### src/rtl/router_pkg.sv
// -----------------------------------------------------------------------------
// router_pkg
//   Shared types, defaults and helpers for the router datapath selector.
//   - DATA_W_DEF / NUM_PORTS_DEF : default word width and port count
//   - MAX_PORTS / MAX_ADDR_W     : upper bound on port count (16) and its address width
//   - port_state_t               : per-port output register state
//   - port_sel_t / port_sel()    : destination mask (one-hot or all-ones) + invalid flag
// -----------------------------------------------------------------------------
package router_pkg;

   localparam int unsigned DATA_W_DEF    = 32;
   localparam int unsigned NUM_PORTS_DEF = 8;
   localparam int unsigned MAX_PORTS     = 16;
   localparam int unsigned MAX_ADDR_W    = 4;

   typedef enum logic {
      EMPTY = 1'b0,
      FULL  = 1'b1
   } port_state_t;

   typedef struct packed {
      logic [MAX_PORTS-1:0] mask;
      logic                 invalid;
   } port_sel_t;

   // Mask is sized for the largest supported router; callers keep the low
   // num_ports bits. invalid is only raised for unicast to a missing port.
   function automatic port_sel_t port_sel(input logic [MAX_ADDR_W-1:0] addr,
                                          input logic                  bcast,
                                          input int unsigned           num_ports);
      port_sel_t sel;
      sel.mask    = '0;
      sel.invalid = 1'b0;
      if (bcast) begin
         sel.mask = MAX_PORTS'((32'd1 << num_ports) - 32'd1);
      end else if (32'(addr) < num_ports) begin
         sel.mask = MAX_PORTS'(32'd1 << addr);
      end else begin
         sel.invalid = 1'b1;
      end
      return sel;
   endfunction

endpackage

### src/rtl/selector_port_reg.sv
// -----------------------------------------------------------------------------
// selector_port_reg
//   One-word output register for a single selector port with valid/ready
//   handshake. A load and a drain in the same cycle replace the held word
//   without a bubble.
//   Ports:
//     clk, reset_n : clock, asynchronous active-low reset
//     load         : write load_data this cycle (only asserted while free)
//     load_data    : word to capture
//     out_ready    : downstream sink ready
//     out_valid    : register holds a word
//     out_data     : held word (keeps last value after a drain)
//     free         : register can accept a load this cycle
// -----------------------------------------------------------------------------
module selector_port_reg
   import router_pkg::*;
#(
   parameter int unsigned DATA_W = DATA_W_DEF
) (
   input  logic              clk,
   input  logic              reset_n,
   input  logic              load,
   input  logic [DATA_W-1:0] load_data,
   input  logic              out_ready,
   output logic              out_valid,
   output logic [DATA_W-1:0] out_data,
   output logic              free
);

   port_state_t       state;
   port_state_t       state_nxt;
   logic [DATA_W-1:0] data_q;

   always_ff @(posedge clk or negedge reset_n) begin
      if (!reset_n) begin
         state <= EMPTY;
      end else begin
         state <= state_nxt;
      end
   end

   always_comb begin
      state_nxt = state;
      out_valid = (state == FULL);
      free      = (state == EMPTY) | out_ready;
      if (load) begin
         state_nxt = FULL;
      end else if ((state == FULL) && out_ready) begin
         state_nxt = EMPTY;
      end
   end

   always_ff @(posedge clk or negedge reset_n) begin
      if (!reset_n) begin
         data_q <= '0;
      end else if (load) begin
         data_q <= load_data;
      end
   end

   assign out_data = data_q;

endmodule

### src/rtl/route_selector.sv
// -----------------------------------------------------------------------------
// route_selector
//   Registered 1-to-NUM_PORTS selector between the input parser and the
//   per-port output FIFOs. Each accepted word lands in one port register (or
//   all of them for broadcast) one clock later. Unicast words addressed past
//   the last port are accepted, discarded and counted.
//   Ports:
//     clk, reset_n        : clock, asynchronous active-low reset
//     in_valid / in_ready : input handshake (in_ready is combinational)
//     in_addr             : destination port index
//     in_bcast            : send to every port, in_addr ignored
//     in_data             : input word
//     out_valid/out_ready : per-port handshake
//     out_data            : per-port word, port p at [p*DATA_W +: DATA_W]
//     drop_cnt            : saturating count of discarded words
//     clr_cnt             : synchronous clear of drop_cnt (wins over a drop)
// -----------------------------------------------------------------------------
module route_selector
   import router_pkg::*;
#(
   parameter int unsigned DATA_W    = DATA_W_DEF,
   parameter int unsigned NUM_PORTS = NUM_PORTS_DEF,
   parameter int unsigned ADDR_W    = $clog2(NUM_PORTS),
   parameter int unsigned CNT_W     = 16
) (
   input  logic                        clk,
   input  logic                        reset_n,
   input  logic                        in_valid,
   output logic                        in_ready,
   input  logic [ADDR_W-1:0]           in_addr,
   input  logic                        in_bcast,
   input  logic [DATA_W-1:0]           in_data,
   output logic [NUM_PORTS-1:0]        out_valid,
   input  logic [NUM_PORTS-1:0]        out_ready,
   output logic [NUM_PORTS*DATA_W-1:0] out_data,
   output logic [CNT_W-1:0]            drop_cnt,
   input  logic                        clr_cnt
);

   port_sel_t            sel;
   logic [NUM_PORTS-1:0] port_mask;
   logic [NUM_PORTS-1:0] port_free;
   logic [NUM_PORTS-1:0] port_load;
   logic                 accept;
   logic                 drop;

   assign sel       = port_sel(MAX_ADDR_W'(in_addr), in_bcast, NUM_PORTS);
   assign port_mask = sel.mask[NUM_PORTS-1:0];

   if (NUM_PORTS < MAX_PORTS) begin : g_mask_hi
      logic unused_mask_hi;
      assign unused_mask_hi = ^sel.mask[MAX_PORTS-1:NUM_PORTS];
   end

   // Broadcast waits for every port so no port ever sees half a broadcast;
   // an invalid unicast address is always accepted so it can be sunk.
   assign in_ready  = sel.invalid | (in_bcast ? (&port_free) : (|(port_mask & port_free)));
   assign accept    = in_valid & in_ready;
   assign port_load = {NUM_PORTS{accept}} & port_mask;
   assign drop      = accept & sel.invalid;

   for (genvar p = 0; p < NUM_PORTS; p++) begin : g_port
      selector_port_reg #(
         .DATA_W (DATA_W)
      ) u_port_reg (
         .clk       (clk),
         .reset_n   (reset_n),
         .load      (port_load[p]),
         .load_data (in_data),
         .out_ready (out_ready[p]),
         .out_valid (out_valid[p]),
         .out_data  (out_data[p*DATA_W +: DATA_W]),
         .free      (port_free[p])
      );
   end

   always_ff @(posedge clk or negedge reset_n) begin
      if (!reset_n) begin
         drop_cnt <= '0;
      end else if (clr_cnt) begin
         drop_cnt <= '0;
      end else if (drop && (drop_cnt != '1)) begin
         drop_cnt <= drop_cnt + CNT_W'(1);
      end
   end

endmodule

### config.mk
export PLATFORM = ihp-sg13g2
export DESIGN_NAME = route_selector
export DESIGN_NICKNAME = d
export VERILOG_FILES = /design/src/rtl/router_pkg.sv /design/src/rtl/selector_port_reg.sv /design/src/rtl/route_selector.sv
export SDC_FILE = /design/constraint.sdc
export NUM_CORES = 1
export LEC_CHECK = 0
export BUFFER_PORTS_ARGS = -buffer_cell sg13g2_buf_2
export CAP_MARGIN = 20
export CORE_MARGIN = 35
export CORE_UTILIZATION = 45
export DETAILED_ROUTE_END_ITERATION = 16
export PLACE_DENSITY = 0.72
export SYNTH_ARGS = -nofsm -noshare
export SYNTH_HDL_FRONTEND = slang
export SYNTH_SLANG_ARGS = --single-unit
export TNS_END_PERCENT = 30
### constraint.sdc
create_clock -name clk -period 1.3 [get_ports clk]
set_input_delay 0.26 -clock clk [delete_from_list [all_inputs] [get_ports clk]]
set_output_delay 0.26 -clock clk [all_outputs]
set_load 0.03 [all_outputs]
==> results.json, run 1 <==
{
  "place_hpwl_um": 39700,
  "hold_class": "in -> reg",
  "cts_tree": "built",
  "grt_first_pass_wirelength_um": 67600,
  "tap_cells": 0,
  "mostFrequentLayoutCells": "buf_2, dfrbpq_1, mux2_1",
  "cp_cell_sequence": "nand2b_1 > mux2_1 > a221oi_1 > buf_2 > buf_1 > a21oi_1 > a21oi_2 > buf_2 > buf_8 > mux2_1",
  "crit_path_max_fanout": 7,
  "nFillCells": 1936,
  "drc": 0,
  "start_util_pct": 45.9,
  "endpoint": "g_port[6].u_port_reg.out_data[22]",
  "drtIter0Drc": 351,
  "area_growth_pct": 31.3,
  "worstPathArrival_ns": 1.66,
  "die_y_um": 278,
  "ys_warn_count": 1,
  "fin_ws_ns": -0.190,
  "ant_nets": 0,
  "violations": "negative setup slack",
  "fp.coreArea_sq_um": 42300,
  "grt_start_max_net_pins": 9,
  "synth_flop_cell": "dfrbpq_1",
  "irDropWorstVdd_v": 0.0145,
  "synth_compound_area_share_pct": 0.709,
  "dp_cells": 1058,
  "setup_viol": 222,
  "num_antenna_cells": 0,
  "yosys.cell_types.count": 27,
  "timing.hold.ws_ns": 0.223,
  "r2r_setup_slack_ns": -0.19,
  "worstReg2RegEnd": "g_port[6].u_port_reg.out_data[22]",
  "boundaryPins": 329,
  "drv_fanout": 0,
  "fmax_ghz": 0.671,
  "die_area_sq_um": 77200,
  "finalWirelength_um": 48900,
  "hold_violations": 0,
  "yosysSeqAreaShare_pct": 66.5,
  "synth_comb_area_leader": "multiplexers",
  "tightestPinTransition_ns": 0.245,
  "first_pass_iters": 4,
  "crit_type": "reg -> reg",
  "clockBufferDepth": 3,
  "finClkSkew_ns": 0.0104,
  "viasPerCell": 5.88,
  "overflow": 0,
  "syn-cell-area_sq_um": 19400,
  "status": "finished, violations left",
  "critPathLaunch": "g_port[2].u_port_reg.out_valid",
  "maxSlewHeadroom_pct": 90.2,
  "synth_xor_area_share_pct": 0,
  "routedWlPerCell_um": 43.6,
  "finalCriticalPeriod_ns": 1.49,
  "grtUsageTotal_pct": 8.06,
  "drive_gt1_share_pct": 41.8,
  "cts_buffers": 42,
  "grt_pass1_vias": 7339,
  "start_kind": "register",
  "p_per_area_nw_per_um2": 1460,
  "post-route-period-util_pct": 115,
  "cts_sinks": 264,
  "htree_num_levels": 3,
  "layout_commonest_cell": "buf_2",
  "clockRootBuffer": "buf_8",
  "syn_inst": 672,
  "cp_slowest_cell": "dfrbpq_1",
  "r2r-start": "g_port[2].u_port_reg.out_valid",
  "holdBufCountCts": 0,
  "slew_violations": 0,
  "via_count": 6599,
  "endpoint_kind": "register",
  "synthSimpleGateAreaFrac_pct": 2.00,
  "die_x_um": 278,
  "slowest_delay_ns": 0.18,
  "insertion_delay_ns": 0.30,
  "final_nets": 1165,
  "rows": 54,
  "cp.required_ns": 1.47,
  "r2r_cells": 10,
  "syn_area_per_cell_sq_um": 28.9,
  "antenna_found_initial": 0,
  "place_congestion": 0.591,
  "rsz0062_at_grt": "true",
  "p_leak_nw": 1310,
  "synth.area.mux_share_pct": 24.1,
  "cap_viol_max_count": 0,
  "io_buffers": 311,
  "path_clk_slew_ns": 0.03,
  "ys_seq_elements": 264,
  "final_cells": 1122
}
-- how the worst min path moves through the flow --
stage | end | slack [ns] | from | cells after the start
floorplan | g_port[5].u_port_reg.out_valid | 0.28 | g_port[5].u_port_reg.out_valid | 2
global placement | g_port[4].u_port_reg.out_valid | 0.30 | g_port[4].u_port_reg.out_valid | 2
detailed placement | g_port[1].u_port_reg.out_data[20] | 0.31 | g_port[1].u_port_reg.out_data[20] | 1
CTS | g_port[6].u_port_reg.out_data[27] | 0.19 | in_data[27] | 2
global route | g_port[1].u_port_reg.out_data[27] | 0.19 | in_data[27] | 2
finish | g_port[6].u_port_reg.out_data[27] | 0.22 | in_data[27] | 2
-- critical path: cells and delay by family, from the launching register on --
family	cells	cell delay [ns]
AOI/OAI and AO/OA	3	0.37
buffers and inverters	4	0.44
muxes	2	0.30
DFF	1	0.18
and+or+nand+nor	1	0.08
-- registers in the layout, summed over array words and instances (netlist names) --
register / flops
g_port.u_port_reg.out_valid: 8
g_port.u_port_reg.out_data: 256
-- metal layers --
layer | vias up | routed length, um | GRT usage, %
Metal5 | - | 0 | 0
Metal4 | 0 | 630 | 0.0607
Metal3 | 60 | 23600 | 14.0
Metal2 | 3146 | 24600 | 18.5
Metal1 | 3393 | - | -
-- cell families after synthesis --
logic type | Yosys count
AOI/OAI and AO/OA | 14
buffers and inverters | 94
DFF | 264
muxes | 258
other | 1
and+or+nand+nor | 41
-- stage by stage --
step	total power, mW	area (sq um)	setup slack, ns	util (%)	setup TNS (ns)
finish	37.2	25500	-0.190	60.3	-19.43
global route	38.5	25500	-0.300	60.3	-46.58
CTS	37.4	25400	-0.240	59.9	-25.42
detailed placement	29.9	23000	-0.293	54.4	-55.18
global placement	29.7	23000	-0.280	54.4	-54.12
floorplan	24.6	19600	-0.0551	-	-5.92
-- power by group --
part / switching (mW) / total [mW] / internal, mW
clock network: 2.38 / 7.33 / 4.96
registers: 1.40 / 17.9 / 16.5
logic: 6.93 / 12.0 / 5.06
-- synth_stat cells (3+ instances only) --
| library cell | number | area (sq um) |
|---|---|---|
| mux2_2 | 3 | 59.9 |
| dfrbpq_1 | 264 | 12900 |
| nand2b_1 | 10 | 90.7 |
| o21ai_1 | 7 | 63.5 |
| a21oi_1 | 5 | 45.4 |
| buf_4 | 5 | 72.6 |
| nor2b_1 | 5 | 45.4 |
| nor3_1 | 5 | 45.4 |
| nand2_1 | 8 | 58.1 |
| buf_8 | 21 | 495 |
| mux2_1 | 255 | 4630 |
| buf_1 | 57 | 414 |
| buf_16 | 6 | 272 |
-- area by class of cell --
type                            instances  area (sq um)  area share [%]
Tie cell                               16           116           0.455
Multi-Input combinational cell        313          5250            20.5
Sequential cell                       264         12900            50.7
Clock buffer                           49          2030            7.94
Inverter                                3          18.1          0.0711
Timing Repair Buffer                  477          5190            20.3
-- repair_timing --
item / 4_1_cts / 5_1_grt
setup endpoints to repair: 216 / 261
resized for setup: 25 / 18
setup buffers: 13 / 2
pin swaps: 9 / 4
Power figures use the tool's default switching activity.
==> run 2, diff against run 1 <==
Settings changed: SETUP_SLACK_MARGIN set to 0.05.
==> results.json, run 2 (synthesis gave the netlist of run 1 again) <==
{
  "first_pass_iters": 4,
  "setup_viol": 221,
  "swShare_pct": 28.7,
  "layout_commonest_cell": "buf_2",
  "dp_cells": 1058,
  "place_hpwl_um": 39700,
  "die_area_sq_um": 77200,
  "clockBufferDepth": 3,
  "cp.required_ns": 1.48,
  "multi_input_area_sq_um": 5250,
  "fp.coreArea_sq_um": 42300,
  "viasPerCell": 5.92,
  "place_congestion": 0.591,
  "violations": "negative setup slack",
  "cts_buffers": 42,
  "finClkSkew_ns": 0.0111,
  "pwr-share-clk_pct": 19.7,
  "insertion_delay_ns": 0.30,
  "slew_violations": 0,
  "holdBufCountCts": 0,
  "final_cells": 1121,
  "power_frac_seq_pct": 48.0,
  "tap_cells": 0,
  "boundaryPins": 329,
  "p_sw_mw": 10.7,
  "p_leak_nw": 1300,
  "drv_fanout": 0,
  "worstPathArrival_ns": 1.69,
  "largest_reg_flops": 256,
  "fin_ws_ns": -0.207,
  "rows": 54,
  "antenna_found_initial": 0,
  "htree_num_levels": 3,
  "tightestPinTransition_ns": 0.244,
  "grt_first_pass_wirelength_um": 67600,
  "finalWirelength_um": 48900,
  "p_comb_share_pct": 32.4,
  "ff_latch_area_sq_um": 12900,
  "p_per_area_nw_per_um2": 1450,
  "start_kind": "register",
  "die_y_um": 278,
  "hold_violations": 0,
  "maxSlewHeadroom_pct": 90.2,
  "final_util_pct": 60.6,
  "io_buffers": 311,
  "cts_tree": "built",
  "via_count": 6640,
  "clockRootBuffer": "buf_8",
  "crit_path_max_fanout": 5,
  "path_clk_slew_ns": 0.03,
  "hold_class": "in -> reg",
  "rsz0062_at_grt": "true",
  "irDropWorstVdd_v": 0.0145,
  "final_nets": 1164,
  "overflow": 0,
  "drc": 0,
  "die_x_um": 278,
  "grt_pass1_vias": 7349,
  "nFillCells": 1919,
  "status": "finished, violations left",
  "placed_cell_area_sq_um": 23000,
  "drive_gt1_share_pct": 41.8,
  "mostFrequentLayoutCells": "buf_2, dfrbpq_1, mux2_1",
  "num_antenna_cells": 0,
  "drtIter0Drc": 340,
  "cts_sinks": 264,
  "stdcell_area_sq_um": 25700,
  "finalCriticalPeriod_ns": 1.51,
  "grt_start_max_net_pins": 9,
  "power.internal_mw": 26.6,
  "fmax_ghz": 0.664,
  "endpoint_kind": "register",
  "crit_type": "reg -> reg",
  "grtUsageTotal_pct": 8.06,
  "cap_viol_max_count": 0,
  "post-route-period-util_pct": 116,
  "area_growth_pct": 32.0,
  "routedWlPerCell_um": 43.6,
  "start_util_pct": 45.9,
  "ant_nets": 0,
  "timing.hold.ws_ns": 0.224
}
[run 2: cell types whose count changed in the layout (fill, tap and decap cells not counted)]
cell,previous run,this run
buf_1,73,72
buf_16,47,52
buf_2,341,340
buf_4,8,6
buf_8,57,55
[run 2: final timing paths]
kind,startpoint,end,slack (ns),depth (start not counted)
max,g_port[2].u_port_reg.out_valid,g_port[0].u_port_reg.out_data[12],-0.21,10
min,in_data[27],g_port[6].u_port_reg.out_data[27],0.22,2
max reg2reg,g_port[2].u_port_reg.out_valid,g_port[0].u_port_reg.out_data[12],-0.21,10
min reg2reg,g_port[1].u_port_reg.out_data[4],g_port[1].u_port_reg.out_data[4],0.31,1
max in group asynchronous,reset_n,g_port[5].u_port_reg.out_data[31],0.51,5
min in group asynchronous,reset_n,g_port[0].u_port_reg.out_data[16],0.33,3
[run 2: cell type report]
cell class,instances,area share (%)
Inverter,3,0.0707
Clock buffer,49,7.90
Timing Repair Buffer,476,20.7
Tie cell,16,0.452
Multi-Input combinational cell,313,20.4
Sequential cell,264,50.4
[run 2: power by group through the flow]
stage               combinational, mW  sequential, mW  clock, mW
CTS                              12.1            17.9       7.38
finish                           12.1            17.9       7.34
global route                     12.7            18.2       7.67
floorplan                        3.33            21.3          0
global placement                 11.9            17.8          0
detailed placement               12.0            17.9          0
[run 2: critical path: stages (launching register included)]
cell and delay [ns]:
dfrbpq_1 0.18, nand2b_1 0.08, mux2_1 0.13, a221oi_1 0.13
buf_2 0.14, buf_1 0.09, nor4_2 0.04, o21ai_1 0.19
buf_2 0.17, buf_8 0.10, mux2_1 0.16
[run 2: routing by layer]
layer,routed length (um),GRT usage [%]
Metal3,23600,14.0
Metal5,0,0
Metal2,24600,18.6
Metal4,667,0.0607
[run 2: per-stage QoR]
step | setup TNS [ns] | total power, mW | worst slack (ns)
CTS | -25.85 | 37.4 | -0.240
finish | -21.63 | 37.3 | -0.207
floorplan | -5.92 | 24.6 | -0.0551
global route | -48.13 | 38.6 | -0.321
detailed placement | -55.18 | 29.9 | -0.293
global placement | -54.12 | 29.7 | -0.280
[run 2: what timing repair did]
action | 4_1_cts | 5_1_grt
setup buffers | 13 | 1
gates resized for setup | 29 | 21
pin swaps | 10 | 5
setup endpoints to repair | 258 | 265
==> run 3, diff against run 2 <==
Settings changed: BUFFER_PORTS_ARGS -buffer_cell sg13g2_buf_2 to not set, CORE_MARGIN 35 to not set, DONT_BUFFER_PORTS set to 1, PLACE_DENSITY 0.72 to not set, PLACE_DENSITY_LB_ADDON set to 0.2.
==> results.json, run 3 (synthesis gave the netlist of run 1 again) <==
{
  "post-route-period-util_pct": 116,
  "path_clk_slew_ns": 0.03,
  "grt_first_pass_wirelength_um": 55200,
  "finalCriticalPeriod_ns": 1.51,
  "rows": 54,
  "metal2Wirelength_um": 20400,
  "crit_path_max_fanout": 3,
  "final_nets": 810,
  "hold_violations": 0,
  "grt_start_max_net_pins": 265,
  "first_pass_iters": 4,
  "start_util_pct": 45.9,
  "setup_tns_ns": -28.95,
  "grt_pass1_vias": 5836,
  "insertion_delay_ns": 0.31,
  "area_growth_pct": 15.0,
  "htree_num_levels": 3,
  "largest_reg_flops": 256,
  "cts_sinks": 264,
  "cts_tree": "built",
  "critPathLaunch": "g_port[5].u_port_reg.out_valid",
  "status": "finished, violations left",
  "stdcell_area_sq_um": 22400,
  "finalWirelength_um": 39300,
  "overflow": 0,
  "top_layer": "Metal4",
  "die_x_um": 243,
  "dr_wl_metal3_um": 18500,
  "slew_violations": 0,
  "total_power_mw": 33.9,
  "routedWlPerCell_um": 51.2,
  "boundaryPins": 329,
  "r2r-start": "g_port[2].u_port_reg.out_valid",
  "final_util_pct": 52.8,
  "place_hpwl_um": 29500,
  "die_y_um": 243,
  "via_count": 5398,
  "cap_viol_max_count": 0,
  "placed_cell_area_sq_um": 19700,
  "tightestPinTransition_ns": 0.309,
  "crit_type": "reg -> out",
  "clockRootBuffer": "buf_8",
  "wl_metal4_um": 421,
  "fp.coreArea_sq_um": 42300,
  "mostFrequentLayoutCells": "dfrbpq_1, mux2_1, buf_16",
  "setup_viol": 262,
  "fmax_ghz": 0.663,
  "holdBufCountCts": 0,
  "start_kind": "register",
  "grtUsageTotal_pct": 8.57,
  "die_area_sq_um": 59000,
  "drtIter0Drc": 245,
  "p_leak_nw": 1470,
  "layout_commonest_cell": "dfrbpq_1",
  "endpoint_kind": "output pin",
  "drive_gt1_share_pct": 18.3,
  "fin_ws_ns": -0.208,
  "rsz0062_at_grt": "true",
  "io_buffers": 0,
  "antenna_found_initial": 0,
  "violations": "negative setup slack",
  "dp_slack_ns": -0.554,
  "num_antenna_cells": 0,
  "drc": 0,
  "worstPathArrival_ns": 1.25,
  "drv_fanout": 0,
  "tap_cells": 0,
  "place_congestion": 0.562,
  "finClkSkew_ns": 0.0118,
  "cp.required_ns": 1.04,
  "viasPerCell": 7.04,
  "cts_buffers": 42,
  "maxSlewHeadroom_pct": 87.7,
  "hold_class": "in -> async",
  "clockBufferDepth": 3,
  "p_per_area_nw_per_um2": 1520,
  "ant_nets": 0,
  "irDropWorstVdd_v": 0.0103
}
## run 3: cell count changes in the layout (fill, tap and decap cells not counted), sizes merged
cell / previous run / this run
buf: 525 / 171
## run 3: power breakdown
group / switching (mW) / total [mW] / internal (mW)
logic: 1.19 / 4.16 / 2.97
registers: 5.93 / 22.4 / 16.5
clock network: 2.38 / 7.34 / 4.96
## run 3: critical path, stage by stage, from the launching register on
cell and delay (ns):
dfrbpq_1 0.19, nand2b_2 0.10, mux2_1 0.14, a221oi_1 0.15
buf_2 0.13, a21oi_2 0.06, or2_2 0.19
## run 3: what timing repair did
action                                  in CTS  in global routing
setup buffers                               20                  7
pin swaps                                   11                  8
resized for setup                           41                  7
endpoints found under the setup margin     260                265
## run 3: path summary, 6_finish.rpt
path	cells after the start	slack, ns	endpoint
max	6	-0.21	in_ready
min	0	0.08	g_port[1].u_port_reg.out_data[8]
max reg2reg	11	-0.19	g_port[0].u_port_reg.out_data[8]
min reg2reg	2	0.33	g_port[4].u_port_reg.out_valid
max in group asynchronous	0	0.98	g_port[6].u_port_reg.out_data[14]
min in group clk	1	0.08	g_port[7].u_port_reg.out_data[20]
## run 3: area by class of cell
class | count | area (sq um)
clock buffer | 49 | 2030
inverter | 3 | 18.1
multi-input combinational | 313 | 5240
sequential | 264 | 12900
tie | 16 | 116
timing repair buffer | 122 | 2020
fill | 2078 | 20000
## run 3: per-layer routing
metal | vias to the layer above | global-route usage (%)
Metal5 | - | 0
Metal4 | 0 | 0.0444
Metal3 | 69 | 14.5
Metal2 | 2644 | 20.2
Metal1 | 2685 | -
## run 3: metrics by stage
stage	hold slack, ns	instances
floorplan	0.282	687
global placement	0.307	691
detailed placement	0.318	692
CTS	0.0532	761
global route	0.0394	767
finish	0.0764	767
